--- src/rtl/spi_command_engine.sv ---
// spi_command_engine
//   Decodes one command byte per SPI chip-select frame and bridges the SPI
//   slave to the coax TX/RX datapaths.
//   Command byte: opcode = byte[3:0], argument = byte[7:4].
//     0x2 READ  : stream the register selected by the argument, re-sampled per byte
//     0x3 WRITE : one data byte written to the register selected by the argument
//     0x4 TX    : byte pairs {high, low} become TX words
//     0x5 RX    : drain RX words as {error, empty, pad, data} byte pairs
//   Registers: 0x1 status (RO), 0x2 control (RW), 0xF ID (RO), others read 0.
//
// Ports
//   clk, reset        system clock, synchronous active-high reset
//   spi_cs            chip select, high = deselected (frame abort)
//   spi_rx_data/_strobe  byte from SPI master and its valid pulse
//   spi_tx_data/_strobe  byte for the SPI shifter and its load pulse
//   control           control register
//   tx_data/tx_load   TX FIFO word and push pulse
//   tx_full/tx_active TX FIFO full, transmitter busy
//   rx_reset          receiver reset pulse
//   rx_active/rx_error receiver busy, receiver error latched
//   rx_data/rx_empty  RX FIFO head word and empty flag
//   rx_read_strobe    RX FIFO pop pulse
module spi_command_engine #(
  parameter int         DATA_WIDTH    = 10,
  parameter logic [7:0] ID_VALUE      = 8'hA5,
  parameter logic [7:0] CONTROL_RESET = 8'h00
) (
  input  logic                  clk,
  input  logic                  reset,
  input  logic                  spi_cs,
  input  logic [7:0]            spi_rx_data,
  input  logic                  spi_rx_strobe,
  output logic [7:0]            spi_tx_data,
  output logic                  spi_tx_strobe,
  output logic [7:0]            control,
  output logic [DATA_WIDTH-1:0] tx_data,
  output logic                  tx_load,
  input  logic                  tx_full,
  input  logic                  tx_active,
  output logic                  rx_reset,
  input  logic                  rx_active,
  input  logic                  rx_error,
  input  logic [DATA_WIDTH-1:0] rx_data,
  output logic                  rx_read_strobe,
  input  logic                  rx_empty
);

  localparam logic [3:0] ST_IDLE   = 4'd0;
  localparam logic [3:0] ST_IGNORE = 4'd1;
  localparam logic [3:0] ST_RD1    = 4'd2;
  localparam logic [3:0] ST_RD2    = 4'd3;
  localparam logic [3:0] ST_WR     = 4'd4;
  localparam logic [3:0] ST_TXH    = 4'd5;
  localparam logic [3:0] ST_TXL    = 4'd6;
  localparam logic [3:0] ST_RX1    = 4'd7;
  localparam logic [3:0] ST_RX2    = 4'd8;
  localparam logic [3:0] ST_RX3    = 4'd9;
  localparam logic [3:0] ST_RX4    = 4'd10;

  localparam logic [3:0] OP_READ  = 4'h2;
  localparam logic [3:0] OP_WRITE = 4'h3;
  localparam logic [3:0] OP_TX    = 4'h4;
  localparam logic [3:0] OP_RX    = 4'h5;

  localparam logic [3:0] ADDR_STATUS  = 4'h1;
  localparam logic [3:0] ADDR_CONTROL = 4'h2;
  localparam logic [3:0] ADDR_ID      = 4'hF;

  logic [3:0]            r_state;
  logic [3:0]            r_arg;
  logic [7:0]            r_spi_tx_data;
  logic                  r_spi_tx_strobe;
  logic [7:0]            r_control;
  logic                  r_tx_overflow;
  logic [7:0]            r_tx_high;
  logic [DATA_WIDTH-1:0] r_tx_data;
  logic                  r_tx_load;
  logic                  r_rx_reset;
  logic                  r_rx_read_strobe;
  logic [15:0]           r_rx_buf;

  logic                  w_rx_strobe;
  logic [7:0]            w_status;
  logic [7:0]            w_reg_rd;
  logic [15:0]           w_rx_word;
  logic [15:0]           w_tx_word;
  logic                  w_unused_tx;

  // A byte arriving while deselected belongs to no frame.
  assign w_rx_strobe = spi_rx_strobe & ~spi_cs;

  assign w_status = {r_tx_overflow, rx_error, rx_active, tx_active,
                     tx_full, rx_empty, 2'b00};

  always_comb begin
    w_reg_rd = '0;
    case (r_arg)
      ADDR_STATUS:  w_reg_rd = w_status;
      ADDR_CONTROL: w_reg_rd = r_control;
      ADDR_ID:      w_reg_rd = ID_VALUE;
      default:      w_reg_rd = '0;
    endcase
  end

  always_comb begin
    w_rx_word                 = '0;
    w_rx_word[DATA_WIDTH-1:0] = rx_data;
    w_rx_word[15]             = rx_error;
    w_rx_word[14]             = rx_empty;
  end

  // Only the low DATA_WIDTH bits of the byte pair reach the TX FIFO.
  assign w_tx_word   = {r_tx_high, spi_rx_data};
  assign w_unused_tx = &{1'b0, w_tx_word[15:DATA_WIDTH]};

  always_ff @(posedge clk) begin
    if (reset) begin
      r_state          <= ST_IDLE;
      r_arg            <= '0;
      r_spi_tx_data    <= '0;
      r_spi_tx_strobe  <= 1'b0;
      r_control        <= CONTROL_RESET;
      r_tx_overflow    <= 1'b0;
      r_tx_high        <= '0;
      r_tx_data        <= '0;
      r_tx_load        <= 1'b0;
      r_rx_reset       <= 1'b0;
      r_rx_read_strobe <= 1'b0;
      r_rx_buf         <= '0;
    end else begin
      r_spi_tx_strobe  <= 1'b0;
      r_tx_load        <= 1'b0;
      r_rx_reset       <= 1'b0;
      r_rx_read_strobe <= 1'b0;

      case (r_state)
        ST_IDLE: begin
          if (w_rx_strobe) begin
            r_arg <= spi_rx_data[7:4];
            case (spi_rx_data[3:0])
              OP_READ:  r_state <= ST_RD1;
              OP_WRITE: r_state <= ST_WR;
              OP_TX:    r_state <= ST_TXH;
              OP_RX:    r_state <= ST_RX1;
              default:  r_state <= ST_IGNORE;
            endcase
          end
        end

        ST_IGNORE: r_state <= ST_IGNORE;

        ST_RD1: begin
          r_spi_tx_data   <= w_reg_rd;
          r_spi_tx_strobe <= 1'b1;
          r_state         <= ST_RD2;
        end

        ST_RD2: begin
          if (w_rx_strobe) r_state <= ST_RD1;
        end

        ST_WR: begin
          if (w_rx_strobe) begin
            if (r_arg == ADDR_CONTROL) begin
              r_control <= {1'b0, spi_rx_data[6:0]};
              if (spi_rx_data[7]) r_tx_overflow <= 1'b0;
            end
            r_state <= ST_IGNORE;
          end
        end

        ST_TXH: begin
          if (w_rx_strobe) begin
            r_tx_high <= spi_rx_data;
            r_state   <= ST_TXL;
          end
        end

        ST_TXL: begin
          if (w_rx_strobe) begin
            if (!tx_full) begin
              r_tx_data <= w_tx_word[DATA_WIDTH-1:0];
              r_tx_load <= 1'b1;
            end else begin
              r_tx_overflow <= 1'b1;
            end
            r_state <= ST_TXH;
          end
        end

        ST_RX1: begin
          r_rx_buf <= w_rx_word;
          r_state  <= ST_RX2;
        end

        ST_RX2: begin
          r_spi_tx_data   <= r_rx_buf[15:8];
          r_spi_tx_strobe <= 1'b1;
          r_state         <= ST_RX3;
        end

        ST_RX3: begin
          if (w_rx_strobe) begin
            r_spi_tx_data   <= r_rx_buf[7:0];
            r_spi_tx_strobe <= 1'b1;
            // Side effect follows the flags captured with the word, not live ones.
            if (r_rx_buf[15])      r_rx_reset       <= 1'b1;
            else if (!r_rx_buf[14]) r_rx_read_strobe <= 1'b1;
            r_state <= ST_RX4;
          end
        end

        ST_RX4: begin
          if (w_rx_strobe) r_state <= ST_RX1;
        end

        default: r_state <= ST_IDLE;
      endcase

      // Deselect aborts the frame; strobes computed above still fire.
      if (spi_cs) r_state <= ST_IDLE;
    end
  end

  assign spi_tx_data    = r_spi_tx_data;
  assign spi_tx_strobe  = r_spi_tx_strobe;
  assign control        = r_control;
  assign tx_data        = r_tx_data;
  assign tx_load        = r_tx_load;
  assign rx_reset       = r_rx_reset;
  assign rx_read_strobe = r_rx_read_strobe;

endmodule

--- config.mk ---
export PLATFORM = asap7
export DESIGN_NAME = spi_command_engine
export DESIGN_NICKNAME = d
export VERILOG_FILES = /design/src/rtl/spi_command_engine.sv
export SDC_FILE = /design/constraint.sdc
export NUM_CORES = 1
export LEC_CHECK = 0
export ABC_AREA = 1
export ABC_CLOCK_PERIOD_IN_PS = 199
export BUFFER_PORTS_ARGS = -buffer_cell BUFx4_ASAP7_75t_R
export CAP_MARGIN = 15
export CORE_ASPECT_RATIO = 1.1
export CORE_MARGIN = 1.5
export CORE_UTILIZATION = 51
export CORNER = BC
export CTS_CLUSTER_SIZE = 25
export DETAILED_ROUTE_END_ITERATION = 16
export PLACE_DENSITY_LB_ADDON = 0.25
export SYNTH_ARGS = -nofsm -noshare
export SYNTH_HDL_FRONTEND = slang
export SYNTH_SLANG_ARGS = --single-unit
--- constraint.sdc ---
# times in ps, capacitances in fF
create_clock -name clk -period 199 [get_ports clk]
set_clock_uncertainty 10 [all_clocks]
set_input_delay 39.8 -clock clk [delete_from_list [all_inputs] [get_ports clk]]
set_output_delay 39.8 -clock clk [all_outputs]
set_load 2 [all_outputs]
Yosys cells after proc, flatten, opt, wreduce, memory -nomap -nowiden
Index checks and enable logic that the tools add are counted.

Reduce and logical (&&, ||, !) cells: 15. Div/mod/pow operators: 0. Shift operators: 0. Multiplexer cells: 23. Multipliers: 0. Equal/unequal tests: 27. $add $sub $neg: 0. $lt $le $gt $ge: 0. Bitwise logic cells: 6.

Operators with widths (number): 8-bit one-hot mux with 3 select lines (2); 4-bit one-hot mux with 11 select lines (1); 4-bit 2-to-1 mux (7); 4-bit by 3-bit equality test with 1-bit output, second input constant (6); 4-bit by 2-bit equality test with 1-bit output, second input constant (5); 2-bit != test, second input constant (10); 4-bit equality test, second input constant (4); 3-bit one-hot mux with 4 select lines (1); 1-bit 2-to-1 mux (9); 4-bit by 1-bit equality test with 1-bit output, second input constant (2); 8-bit 2-to-1 mux (1); 7-bit AND reduction (1); 2-bit AND reduction (3); 3-bit AND reduction (2); 6-bit AND reduction (1); 3-bit OR reduction (2); 1-bit inverter (5); 4-bit zero test (1); 1-bit one-hot mux with 2 select lines (2); 2-bit OR reduction (2); 4-bit OR reduction (1); 3-bit nonzero test (1); 2-bit nonzero test (1); 1-bit bitwise AND (1).

Register bits after elaboration: 52. Bits in writable memories: 0. Output and inout port bits: 30. Memories kept: 0. Logic and storage cells: 83. Input port bits: 27. Bits in read-only memories: 0. Latch bits: 0.

Logic depth before layout (Yosys ltp)
Gate-level depths: netlist of run 1.

Word-level depth: 4. Mapped depth: 9. Mapped depth without buffers: 8.

Worst setup path before layout of run 1
Ideal clock, no wire load.

Path type: register to register. Start: reg r_state[3]. End: reg r_spi_tx_data[2] (netlist: spi_tx_data[2]). Path slack: 6.2 ps. Library setup time: 15.0 ps. Arrival time: 167.8 ps. Stages on the path, launching flop included: 9. Period minus slack after synthesis: 192.8 ps. Cells stage by stage: DFFHQNx1 -> INVx3 -> NAND2x2 -> NOR2x2 -> NOR2x1 -> NOR2x2 -> BUFx12f -> OAI21x1 -> AOI21x1.

Cells in the longest elaborated chain, start to end: 3. Elaborated cells between the ends (all ways): 7.

Ends and longest elaborated chain: start, declared (line 69) `logic [3:0] r_state;`; start signal, assigned (line 118) `r_state <= ST_IDLE;`; start signal, assigned (line 141) `OP_READ: r_state <= ST_RD1;`; start signal, assigned (line 142) `OP_WRITE: r_state <= ST_WR;`; 4-bit equality test / 4-bit by 2-bit equality test with 1-bit output (equally long branches) (line 136) `case (r_state)`; 2-bit != test (no line) / 3-bit nonzero test (equally long branches); 2-bit AND reduction (no line); end signal, assigned (line 153) `r_spi_tx_data <= w_reg_rd;`; end signal, assigned (line 197) `r_spi_tx_data <= r_rx_buf[15:8];`; end signal, assigned (line 204) `r_spi_tx_data <= r_rx_buf[7:0];`; end, declared (line 71) `logic [7:0] r_spi_tx_data;`.

Parallel ways exist; a longest one is shown, timed or not. A chain may end at the register's enable or synchronous reset.

Final worst setup path of run 1
Start: reg r_state[1]. End: reg r_state[0].

Cells in the longest elaborated chain, start to end: 3. Elaborated cells between the ends (all ways): 20.

Ends and longest elaborated chain (line): 4-bit by 2-bit equality test with 1-bit output (tied with other cells) (136); 2-bit != test (no line); 7-bit AND reduction (no line).

Parallel ways exist; a longest one is shown, timed or not.

==> results of run 1 <==
[flip-flops by register name (all words and copies together), names as in the netlist]
register,cells
tx_load,1
r_tx_overflow,1
rx_read_strobe,1
r_rx_buf,12
tx_data,10
r_state,4
spi_tx_data,8
r_arg,4
r_tx_high,2
rx_reset,1
control,7
spi_tx_strobe,1
[worst max-delay path: stages, from the launching register on]
cell and delay [ps]:
DFFHQNx1 45, BUFx6f 18, INVx6 9, NAND2x1 12
BUFx3 17, NOR2x1 10, NOR2x1 10, AOI21x1 21
AND2x2 24, NOR2x1 8
[metrics by stage]
stage,hold WS [ps],worst slack (ps),instances,total power (W),utilization (%)
after detailed placement,26.5,5.18,464,0.000668,62.7
after floorplan,25.1,6.18,340,0.000615,-
after global placement,26.3,7.44,464,0.000666,62.7
after CTS,2.21,0.743,472,0.000919,64.3
after global routing,0.322,0.322,474,0.000945,64.7
final,2.94,6.90,474,0.000918,64.7
[final timing paths]
kind | startpoint | endpoint | slack [ps] | cells after the start
max reg2reg | r_state[1]$_SDFFE_PP0P_ | r_state[0]$_SDFFE_PP0P_ | 7 | 9
min | spi_rx_data[5] | control[5]$_SDFFE_PP0P_ | 3 | 3
max | r_state[1]$_SDFFE_PP0P_ | r_state[0]$_SDFFE_PP0P_ | 7 | 9
min reg2reg | control[0]$_SDFFE_PP0P_ | control[0]$_SDFFE_PP0P_ | 30 | 1
[layer usage]
layer	track usage, %	wire [µm]
M4	2.16	62
M7	0	0
M6	0	0
M2	14.3	298
M5	2.16	31
M3	13.3	365
[cells in the final DEF (no fill, tap or decap), types with 6 or more instances in the layout]
cell type  instances
AND2x2             9
AND4x1             6
AOI21x1           32
BUFx3             14
BUFx4             55
DFFHQNx1          50
INVx1             50
NAND2x1           41
NOR2x1            33
NOR2x2            10
OA211x2           16
OA21x2            18
OAI21x1           31
[where the power goes]
part	total [W]	switching, W	internal [W]
logic	0.000228	0.000130	0.0000976
clock network	0.000262	0.000148	0.000114
registers	0.000428	0.0000102	0.000418
[kinds of logic after synthesis]
group | synth area share, %
buffers and inverters | 10.9
and+or+nand+nor | 25.3
DFF | 36.0
other | 0.104
AOI/OAI and AO/OA | 27.7
[layout make-up]
type	instances	area, µm²	area share [%]
multi-input combinational	213	22.5	43.9
sequential	52	15.2	29.6
timing repair buffer	74	7.57	14.7
inverter	58	2.77	5.39
tap	68	1.98	3.86
clock buffer	6	0.802	1.56
clock inverter	2	0.452	0.880
tie	1	0.0437	0.0852
[what timing repair did]
action | in CTS | in global routing
setup endpoints to repair | 1 | 16
pin swaps | 0 | 2
setup buffers | 0 | 1
gates cloned | 0 | 1
gates resized for setup | 1 | 4
==> insert_results.sql, run 1 <==
INSERT INTO impl_metrics (metric_group, metric, value, unit) VALUES
('floorplan', 'initial_standard_cell_utilization_of_the_core', '53.1', '%'),
('clock_network', 'clockBufferDepth', '2', ''),
('detailed_routing', 'detailedRoute.firstPassIterationCount', '2', ''),
('synthesis', 'synth.avg_cell_area', '0.124', 'µm²'),
('synthesis', 'yosysUniqueCellTypes', '29', ''),
('synthesis', 'synth_largest_area_cell', 'DFFHQNx1', ''),
('timing', 'timing.final.crit_period', '192', 'ps'),
('grt', 'grt_pass1_wl', '1250', 'µm'),
('critical_path', 'endpoint_kind', 'flip-flop', ''),
('clock_network', 'clock_transition_at_the_registers_of_the_reported_paths', '40', 'ps'),
('synthesis', 'mappedNetlistArea', '42.2', 'µm²'),
('layout', 'syn2layout_area_growth', '21.8', '%'),
('detailed_routing', 'wl_per_cell', '1.60', 'µm'),
('timing', 'fmaxAchievable', '5210', 'MHz'),
('critical_path', 'critPathMaxFanout', '8', ''),
('grt', 'first_global_vias', '2708', ''),
('timing', 'slew_headroom', '81.5', '%'),
('critical_path', 'timing.critical_path.arrival', '221', 'ps'),
('clock_network', 'hold_buffers', '0', ''),
('grt', 'grt_max_degree', '31', ''),
('floorplan', 'core-area', '79.3', 'µm²'),
('synthesis', 'synth_register_bits', '52', ''),
('layout', 'antenna-diode-count', '0', ''),
('timing', 'finalSetupViolCount', '0', ''),
('floorplan', 'floorplan.rows', '34', ''),
('synthesis', 'asyncSetResetFlopFracSynth', '0', '%'),
('run', 'timing.max_cap.violations', '0', ''),
('layout', 'layout-drive-gt1-share', '36.9', '%'),
('synthesis', 'top_post_synthesis_cells_by_area', 'DFFHQNx1, AOI21x1, NAND2x1', ''),
('clock_network', 'clockRootBuffer', 'BUFx2', ''),
('floorplan', 'die-width', '11.7', 'µm'),
('synthesis', 'netlist.area_leader.share', '36.0', '%'),
('critical_path', 'worst_setup_path_start_kind', 'flip-flop', ''),
('clock_network', 'worstSkewPairLatency', '45', 'ps'),
('layout', 'final_design_area_no_fill', '51.4', 'µm²'),
('floorplan', 'ios', '57', ''),
('synthesis', 'synth-seq-area-share', '36.0', '%'),
('detailed_routing', 'routed_wirelength', '757', 'µm'),
('placement', 'place.port_buffers', '55', ''),
('power', 'max-vdd-ir-drop', '5.63', 'mV'),
('critical_path', 'timing.critical_path.required', '228', 'ps'),
('synthesis', 'postSynth.topFlopCell', 'DFFHQNx1', ''),
('timing', 'timing.final.max_slew_violations', '0', ''),
('synthesis', 'synth.net_count', '367', ''),
('timing', 'worst_pin_slew', '59.3', 'ps'),
('synthesis', 'synth.cells.most_frequent', 'DFFHQNx1, INVx1, NAND2x1, NOR2x1, AOI21x1', ''),
('detailed_routing', 'detailedRoute.firstIterationViolations', '64', ''),
('timing', 'rsz_0062_raised_after_global_routing', 'no', ''),
('floorplan', 'die_height', '12.5', 'µm'),
('timing', 'hold_viol', '0', ''),
('clock_network', 'clock_sink_count', '52', ''),
('grt', 'grt_overflow', '0', ''),
('detailed_routing', 'drc', '0', ''),
('status', 'status', 'completed', ''),
('grt', 'grtUsageTotal', '6.57', '%'),
('detailed_routing', 'dr_total_vias', '2820', ''),
('clock_network', 'cts-htree-levels', '2', ''),
('clock_network', 'cts_made_buffers', '5', ''),
('critical_path', 'path_class', 'flip-flop to flip-flop', ''),
('placement', 'gp_congestion', '0.532', ''),
('synthesis', 'netlist_instances', '340', ''),
('timing', 'sum_of_negative_setup_slack', '0', 'ps'),
('timing', 'period_share', '96.5', '%'),
('power', 'power_density', '17900', 'nW/µm²'),
('layout', 'finish.net_count', '432', ''),
('placement', 'dp_hpwl', '612', 'µm'),
('synthesis', 'synth.most_common_cell', 'DFFHQNx1', ''),
('power', 'p_leak', '33.7', 'nW'),
('detailed_routing', 'drtAntennaViolNets', '0', ''),
('placement', 'placed_area', '49.8', 'µm²'),
('detailed_routing', 'vias_per_cell', '5.95', ''),
('floorplan', 'dieArea', '146', 'µm²'),
('layout', 'fillCellCount', '450', ''),
('synthesis', 'yosysWarningCount', '1', ''),
('min_path', 'type_of_the_most_critical_hold_path', 'primary input to flip-flop', ''),
('clock_network', 'tritoncts_clock_tree', 'built', '');
No activity file was read; power rests on OpenSTA's default activity.
==> run 2, diff against run 1 <==
--- a/config.mk
+++ b/config.mk
@@ -5,12 +5,10 @@
 export SDC_FILE = /design/constraint.sdc
 export NUM_CORES = 1
 export LEC_CHECK = 0
-export ABC_AREA = 1
 export ABC_CLOCK_PERIOD_IN_PS = 199
 export BUFFER_PORTS_ARGS = -buffer_cell BUFx4_ASAP7_75t_R
 export CAP_MARGIN = 15
 export CORE_ASPECT_RATIO = 1.1
-export CORE_MARGIN = 1.5
 export CORE_UTILIZATION = 51
 export CORNER = BC
 export CTS_CLUSTER_SIZE = 25
==> constraint.sdc (replaced) <==
# times in ps, capacitances in fF
create_clock -name clk -period 199 [get_ports clk]
set_clock_uncertainty 10 [all_clocks]
set_input_delay 9.95 -clock clk [delete_from_list [all_inputs] [get_ports clk]]
set_output_delay 9.95 -clock clk [all_outputs]
set_load 2 [all_outputs]
==> insert_results.sql, run 2 <==
INSERT INTO impl_metrics (metric_group, metric, value, unit) VALUES
('critical_path', 'critPathMaxFanout', '8', ''),
('power', 'internal_power', '0.000549', 'W'),
('critical_path', 'endpoint_kind', 'flip-flop', ''),
('grt', 'grtUsageTotal', '8.72', '%'),
('clock_network', 'clockRootBuffer', 'BUFx2', ''),
('power', 'p_leak', '35.8', 'nW'),
('timing', 'final.setup.worst_slack', '-0.190', 'ps'),
('grt', 'grt_pass1_wl', '1320', 'µm'),
('power', 'power.switching', '0.000210', 'W'),
('layout', 'final_core_density', '70.4', '%'),
('layout', 'finish.cell_count_without_fillers', '497', ''),
('critical_path', 'worst-r2r-cell-count', '5', ''),
('power', 'max-vdd-ir-drop', '3.68', 'mV'),
('placement', 'placedCellCount', '439', ''),
('timing', 'sum_of_negative_setup_slack', '-0.190', 'ps'),
('synthesis', 'synth_largest_area_cell', 'DFFHQNx1', ''),
('detailed_routing', 'drtAntennaViolNets', '0', ''),
('synthesis', 'yosysWarningCount', '1', ''),
('floorplan', 'initial_standard_cell_utilization_of_the_core', '52.6', '%'),
('placement', 'gp_congestion', '0.574', ''),
('clock_network', 'clock_transition_at_the_registers_of_the_reported_paths', '36', 'ps'),
('power', 'seq_power_share', '54.6', '%'),
('floorplan', 'floorplan.rows', '33', ''),
('placement', 'place.port_buffers', '55', ''),
('synthesis', 'synth.avg_cell_area', '0.124', 'µm²'),
('timing', 'timing.final.crit_period', '199', 'ps'),
('detailed_routing', 'wl_m2', '309', 'µm'),
('synthesis', 'synth-seq-area-share', '39.4', '%'),
('layout', 'leading_cell_type_in_the_layout_fill_and_taps_excluded', 'BUFx4', ''),
('clock_network', 'cts-htree-levels', '2', ''),
('timing', 'timing.final.max_slew_violations', '0', ''),
('run', 'timing.max_cap.violations', '0', ''),
('critical_path', 'path_class', 'flip-flop to flip-flop', ''),
('power', 'finalPower', '0.000759', 'W'),
('layout', 'syn2layout_area_growth', '33.7', '%'),
('synthesis', 'netlist_instances', '310', ''),
('synthesis', 'synth.most_common_cell', 'DFFHQNx1', ''),
('detailed_routing', 'detailedRoute.firstPassIterationCount', '3', ''),
('detailed_routing', 'm4_length', '62', 'µm'),
('status', 'violations', 'setup timing', ''),
('critical_path', 'timing.critical_path.arrival', '224', 'ps'),
('clock_network', 'cts_made_buffers', '5', ''),
('detailed_routing', 'drc', '0', ''),
('synthesis', 'synth.net_count', '337', ''),
('layout', 'antenna-diode-count', '0', ''),
('floorplan', 'die_height', '11.1', 'µm'),
('detailed_routing', 'wl_per_cell', '1.62', 'µm'),
('detailed_routing', 'detailedRoute.firstIterationViolations', '68', ''),
('synthesis', 'asyncSetResetFlopFracSynth', '0', '%'),
('power', 'switching_portion_of_total_power', '27.6', '%'),
('clock_network', 'tritoncts_clock_tree', 'built', ''),
('floorplan', 'dieArea', '114', 'µm²'),
('placement', 'dp_hpwl', '596', 'µm'),
('detailed_routing', 'routed_wirelength', '805', 'µm'),
('layout', 'layout-drive-gt1-share', '51.0', '%'),
('grt', 'grt_overflow', '0', ''),
('grt', 'first_global_vias', '2967', ''),
('synthesis', 'synth_register_bits', '52', ''),
('synthesis', 'yosysUniqueCellTypes', '31', ''),
('detailed_routing', 'routed-wl-m3', '395', 'µm'),
('timing', 'worst_pin_slew', '63.9', 'ps'),
('floorplan', 'ios', '57', ''),
('floorplan', 'core-area', '73.1', 'µm²'),
('timing', 'hold_viol', '0', ''),
('min_path', 'timing.hold.worst_path_depth', '4', ''),
('status', 'status', 'finished, violations left', ''),
('synthesis', 'mappedNetlistArea', '38.5', 'µm²'),
('critical_path', 'slowest_delay', '59', 'ps'),
('synthesis', 'top_post_synthesis_cells_by_area', 'DFFHQNx1, OA211x2, NAND2x1', ''),
('min_path', 'type_of_the_most_critical_hold_path', 'primary input to flip-flop', ''),
('clock_network', 'clock_sink_count', '52', ''),
('clock_network', 'clockBufferDepth', '2', ''),
('layout', 'mostFrequentLayoutCells', 'BUFx4, INVx1, BUFx2', ''),
('detailed_routing', 'dr_total_vias', '3169', ''),
('power', 'power.share.combinational', '20.5', '%'),
('critical_path', 'crit_path_cell_trace', 'OR5x1, OR3x1, BUFx3, NAND2x1, OA211x2', ''),
('synthesis', 'netlist.area_leader.share', '39.4', '%'),
('synthesis', 'synth.cells.most_frequent', 'DFFHQNx1, INVx1, OA211x2, NAND2x1, OR3x1', ''),
('critical_path', 'worst_setup_path_start_kind', 'flip-flop', ''),
('timing', 'fmaxAchievable', '5020', 'MHz'),
('timing', 'period_share', '100', '%'),
('grt', 'grt_max_degree', '25', ''),
('critical_path', 'timing.critical_path.required', '224', 'ps'),
('layout', 'finish.net_count', '457', ''),
('layout', 'largest-register', 'r_rx_buf', ''),
('timing', 'rsz_0062_raised_after_global_routing', 'yes', ''),
('power', 'power_density', '14700', 'nW/µm²'),
('timing', 'slew_headroom', '80.0', '%'),
('clock_network', 'worstSkewPairLatency', '44', 'ps'),
('layout', 'largest_reg_flops', '12', ''),
('synthesis', 'postSynth.topFlopCell', 'DFFHQNx1', ''),
('detailed_routing', 'vias_per_cell', '6.38', ''),
('power', 'clkPwrFrac', '25.0', '%'),
('floorplan', 'die-width', '10.3', 'µm'),
('timing', 'finalSetupViolCount', '1', ''),
('critical_path', 'crit_path_top_delay_cell', 'DFFHQNx2', '');
## run 2: cell types whose count changed after synthesis, moves of 5 or more
cell     delta
NOR2x2      -9
OR3x1      +19
AOI21x1    -30
AO21x1      +5
BUFx2       +7
AND2x2      -5
NOR2x1     -30
OA211x2    +33
OA21x2     -11
OAI21x1    -27
OR2x2       +5
AND3x1      +8
## run 2: metal layers
| metal | track usage, % | share of wire [%] |
|---|---|---|
| M2 | 19.8 | 38 |
| M3 | 17.6 | 49 |
| M4 | 1.98 | 7.7 |
| M6 | 0 | 0 |
| M5 | 2.87 | 4.6 |
| M7 | 0 | 0 |
## run 2: kinds of logic (layout without fill, tap and decap cells)
group           Yosys count  in the layout  share of synthesized area, %
fa+ha+maj                 1              1                         0.341
flops                    52             52                          39.4
xor+xnor                  1              1                         0.417
other cells               1              1                         0.114
simple gates            101            101                          23.7
buf+inv                  75            196                          11.7
compound gates           79             79                          24.4
## run 2: worst paths after layout
check | start | endpoint | slack, ps
max | r_state[2]$_SDFFE_PP0P_ | tx_data[2]$_SDFFE_PP0P_ | -0.2
min | rx_data[9] | r_rx_buf[9]$_SDFFE_PP0P_ | 3
max reg2reg | r_state[2]$_SDFFE_PP0P_ | tx_data[2]$_SDFFE_PP0P_ | -0.2
min reg2reg | spi_tx_data[2]$_SDFFE_PP0P_ | spi_tx_data[2]$_SDFFE_PP0P_ | 33
## run 2: cell type report
class / instances / area (µm²)
inverters: 53 / 2.41
repair buffers: 135 / 12.2
tie cells: 1 / 0.0437
multi-input cells: 182 / 19.0
well taps: 66 / 1.92
fillers: 389 / 21.7
clock inverters: 2 / 0.175
flip-flops and latches: 52 / 15.2
clock buffers: 6 / 0.481
## run 2: what timing repair did
action,4_1_cts,5_1_grt
gates resized for setup,3,4
endpoints found under the hold margin,43,1
endpoints found under the setup margin,2,23
hold buffers,44,1
pin swaps,1,2
setup buffers,0,5
## run 2: power groups by stage
stage | Combinational (W) | Clock [W] | Sequential [W]
after detailed placement | 0.000129 | 0 | 0.000428
after global routing | 0.000162 | 0.000200 | 0.000415
after CTS | 0.000149 | 0.000189 | 0.000413
final | 0.000155 | 0.000189 | 0.000414
after global placement | 0.000129 | 0 | 0.000429
after floorplan | 0.0000877 | 0 | 0.000425
## run 2: worst max-delay path: cells and delay by family (launching register included)
| family | cells | cell delay (ps) |
|---|---|---|
| buffers and inverters | 1 | 22 |
| flip-flops | 1 | 59 |
| AND/OR/NAND/NOR | 3 | 77 |
| AO/OA/AOI/OAI | 1 | 20 |
## run 2: through the flow
stage | instance area, µm² | hold slack [ps] | worst slack [ps]
detailed placement | 46.7 | 19.4 | -1.46
floorplan | 38.5 | 10.1 | -15.4
CTS | 50.6 | 0.517 | 0.442
global placement | 46.7 | 19.3 | 0.0163
finish | 51.5 | 2.82 | -0.190
global route | 51.5 | 0.852 | -4.87
==> run 3, diff against run 2 <==
--- a/config.mk
+++ b/config.mk
@@ -5,6 +5,7 @@
 export SDC_FILE = /design/constraint.sdc
 export NUM_CORES = 1
 export LEC_CHECK = 0
+export ABC_AREA = 1
 export ABC_CLOCK_PERIOD_IN_PS = 199
 export BUFFER_PORTS_ARGS = -buffer_cell BUFx4_ASAP7_75t_R
 export CAP_MARGIN = 15
==> insert_results.sql, run 3 (synthesis gave the netlist of run 1 again) <==
INSERT INTO impl_metrics (metric_group, metric, value, unit) VALUES
('detailed_routing', 'dr_total_vias', '3184', ''),
('grt', 'grt_max_degree', '36', ''),
('grt', 'grtUsageTotal', '8.32', '%'),
('critical_path', 'worst-r2r-cell-count', '8', ''),
('layout', 'antenna-diode-count', '0', ''),
('layout', 'final_design_area_no_fill', '56.2', 'µm²'),
('layout', 'largest_reg_flops', '12', ''),
('detailed_routing', 'vias_per_cell', '5.89', ''),
('detailed_routing', 'wl_per_cell', '1.54', 'µm'),
('placement', 'placedCellCount', '464', ''),
('grt', 'grt_overflow', '0', ''),
('critical_path', 'crit-reg2reg-capture', 'tx_data[9]$_SDFFE_PP0P_', ''),
('layout', 'syn2layout_area_growth', '33.4', '%'),
('detailed_routing', 'top_layer_used', 'M5', ''),
('placement', 'placed_area', '49.6', 'µm²'),
('layout', 'layout-drive-gt1-share', '45.6', '%'),
('critical_path', 'rrSetupSlack', '5', 'ps'),
('detailed_routing', 'detailedRoute.firstPassIterationCount', '4', ''),
('layout', 'mostFrequentLayoutCells', 'BUFx2, BUFx4, INVx1', ''),
('timing', 'slew_headroom', '74.8', '%'),
('detailed_routing', 'm4_length', '72', 'µm'),
('grt', 'grt_pass1_wl', '1340', 'µm'),
('clock_network', 'cts_made_buffers', '5', ''),
('clock_network', 'worstSkewPairLatency', '44', 'ps'),
('layout', 'finish.cell_count_without_fillers', '541', ''),
('min_path', 'timing.hold.worst_path_depth', '5', ''),
('timing', 'rsz_0062_raised_after_global_routing', 'yes', ''),
('critical_path', 'endpoint_kind', 'flip-flop', ''),
('clock_network', 'tritoncts_clock_tree', 'built', ''),
('grt', 'first_global_vias', '3015', ''),
('power', 'max-vdd-ir-drop', '5.90', 'mV'),
('critical_path', 'timing.critical_path.required', '224', 'ps'),
('placement', 'place.port_buffers', '55', ''),
('floorplan', 'die-width', '10.7', 'µm'),
('placement', 'dp_hpwl', '597', 'µm'),
('timing', 'worst_pin_slew', '80.5', 'ps'),
('layout', 'register_area', '15.2', 'µm²'),
('floorplan', 'floorplan.rows', '35', ''),
('detailed_routing', 'detailedRoute.firstIterationViolations', '89', ''),
('timing', 'timing.final.crit_period', '194', 'ps'),
('detailed_routing', 'drc', '0', ''),
('timing', 'hold_viol', '0', ''),
('detailed_routing', 'routed-wl-m3', '424', 'µm'),
('status', 'status', 'completed', ''),
('run', 'timing.max_cap.violations', '0', ''),
('clock_network', 'clockBufferDepth', '2', ''),
('critical_path', 'timing.critical_path.arrival', '219', 'ps'),
('placement', 'gp_congestion', '0.526', ''),
('clock_network', 'clock_transition_at_the_registers_of_the_reported_paths', '38', 'ps'),
('detailed_routing', 'drtAntennaViolNets', '0', ''),
('floorplan', 'ios', '57', ''),
('power', 'power_density', '17200', 'nW/µm²'),
('layout', 'finish.net_count', '497', ''),
('timing', 'sum_of_negative_setup_slack', '0', 'ps'),
('critical_path', 'path_class', 'flip-flop to flip-flop', ''),
('critical_path', 'worst_setup_path_start_kind', 'flip-flop', ''),
('critical_path', 'endpoint', 'tx_data[9]$_SDFFE_PP0P_', ''),
('layout', 'fillCellCount', '431', ''),
('clock_network', 'clock_sink_count', '52', ''),
('min_path', 'type_of_the_most_critical_hold_path', 'primary input to flip-flop', ''),
('floorplan', 'initial_standard_cell_utilization_of_the_core', '51.6', '%'),
('power', 'p_leak', '36.8', 'nW'),
('layout', 'leading_cell_type_in_the_layout_fill_and_taps_excluded', 'BUFx2', ''),
('timing', 'finalSetupViolCount', '0', ''),
('critical_path', 'r2r-start', 'r_state[1]$_SDFFE_PP0P_', ''),
('floorplan', 'die_height', '11.5', 'µm'),
('layout', 'largest-register', 'r_rx_buf', ''),
('timing', 'timing.final.max_slew_violations', '0', ''),
('timing', 'period_share', '97.6', '%'),
('detailed_routing', 'wl_m2', '315', 'µm'),
('timing', 'fmaxAchievable', '5150', 'MHz'),
('clock_network', 'clockRootBuffer', 'BUFx2', ''),
('power', 'finalPower', '0.000966', 'W'),
('floorplan', 'core-area', '81.6', 'µm²'),
('critical_path', 'worstSetupStartpoint', 'r_state[1]$_SDFFE_PP0P_', ''),
('detailed_routing', 'routed_wirelength', '835', 'µm'),
('layout', 'multiInputGateArea', '22.5', 'µm²'),
('floorplan', 'dieArea', '123', 'µm²'),
('critical_path', 'critPathMaxFanout', '10', ''),
('clock_network', 'cts-htree-levels', '2', '');
run 3: changes by cell type in the layout (fill, tap and decap cells not counted), moves of 11 or more:
cell     delta
OR3x1      -19
AOI21x1    +30
OA211x2    -33
OAI21x1    +27
BUFx2      +19
BUFx3      -15
OA21x2     +11
NOR2x1     +30
run 3: repair_timing:
item | in CTS | in global routing
gates resized for setup | 1 | 5
setup buffers | 1 | 2
pin swaps | 0 | 1
endpoints found under the setup margin | 10 | 13
hold buffers | 57 | 7
hold endpoints to repair | 48 | 9
gates cloned | 0 | 2
run 3: layout make-up:
type | instances | area share, %
clock buffers | 7 | 1.84
inverters | 58 | 4.93
clock inverters | 1 | 0.571
tie cells | 1 | 0.0778
multi-input cells | 213 | 40.0
well taps | 70 | 3.63
repair buffers | 139 | 21.9
flip-flops and latches | 52 | 27.0
run 3: worst max-delay path, cell delays in order, from the launching register on:
cell	delay, ps
DFFHQNx2	59
BUFx6f	19
NOR2x1	12
NAND2x1	11
NOR2x1	13
NAND2x1	12
BUFx6f	19
AOI21x1	10
OA21x2	17
run 3: through the flow:
step	worst slack (ps)	utilization [%]	hold WS [ps]
after global placement	-0.143	60.7	23.1
final	4.79	68.9	1.42
after detailed placement	-2.97	60.7	23.2
after global routing	-0.906	68.9	0.211
after floorplan	6.18	-	2.63
after CTS	1.71	67.7	0.101
run 3: how the worst min path moves through the flow:
stage,startpoint,end,slack [ps]
2_1_floorplan,spi_rx_data[2],control[2]$_SDFFE_PP0P_,3
3_3_place_gp,spi_rx_data[5],control[5]$_SDFFE_PP0P_,23
3_5_place_dp,spi_rx_data[5],control[5]$_SDFFE_PP0P_,23
4_1_cts,rx_empty,spi_tx_data[2]$_SDFFE_PP0P_,0.1
5_1_grt,rx_data[2],r_rx_buf[2]$_SDFFE_PP0P_,0.2
6_report,rx_empty,spi_tx_data[2]$_SDFFE_PP0P_,1
run 3: power breakdown:
part	internal, W	switching (W)	total, W
clock	0.000142	0.000140	0.000282
sequential	0.000418	0.0000109	0.000429
combinational	0.000119	0.000136	0.000255
total	0.000679	0.000287	0.000966
run 3: layer usage:
metal  global-route usage [%]  vias to the layer above
M5                       2.31                        0
M2                       18.0                     1681
M7                          0                        -
M4                       2.54                       27
M1                          -                     1345
M3                       17.5                      131
M6                          0                        0
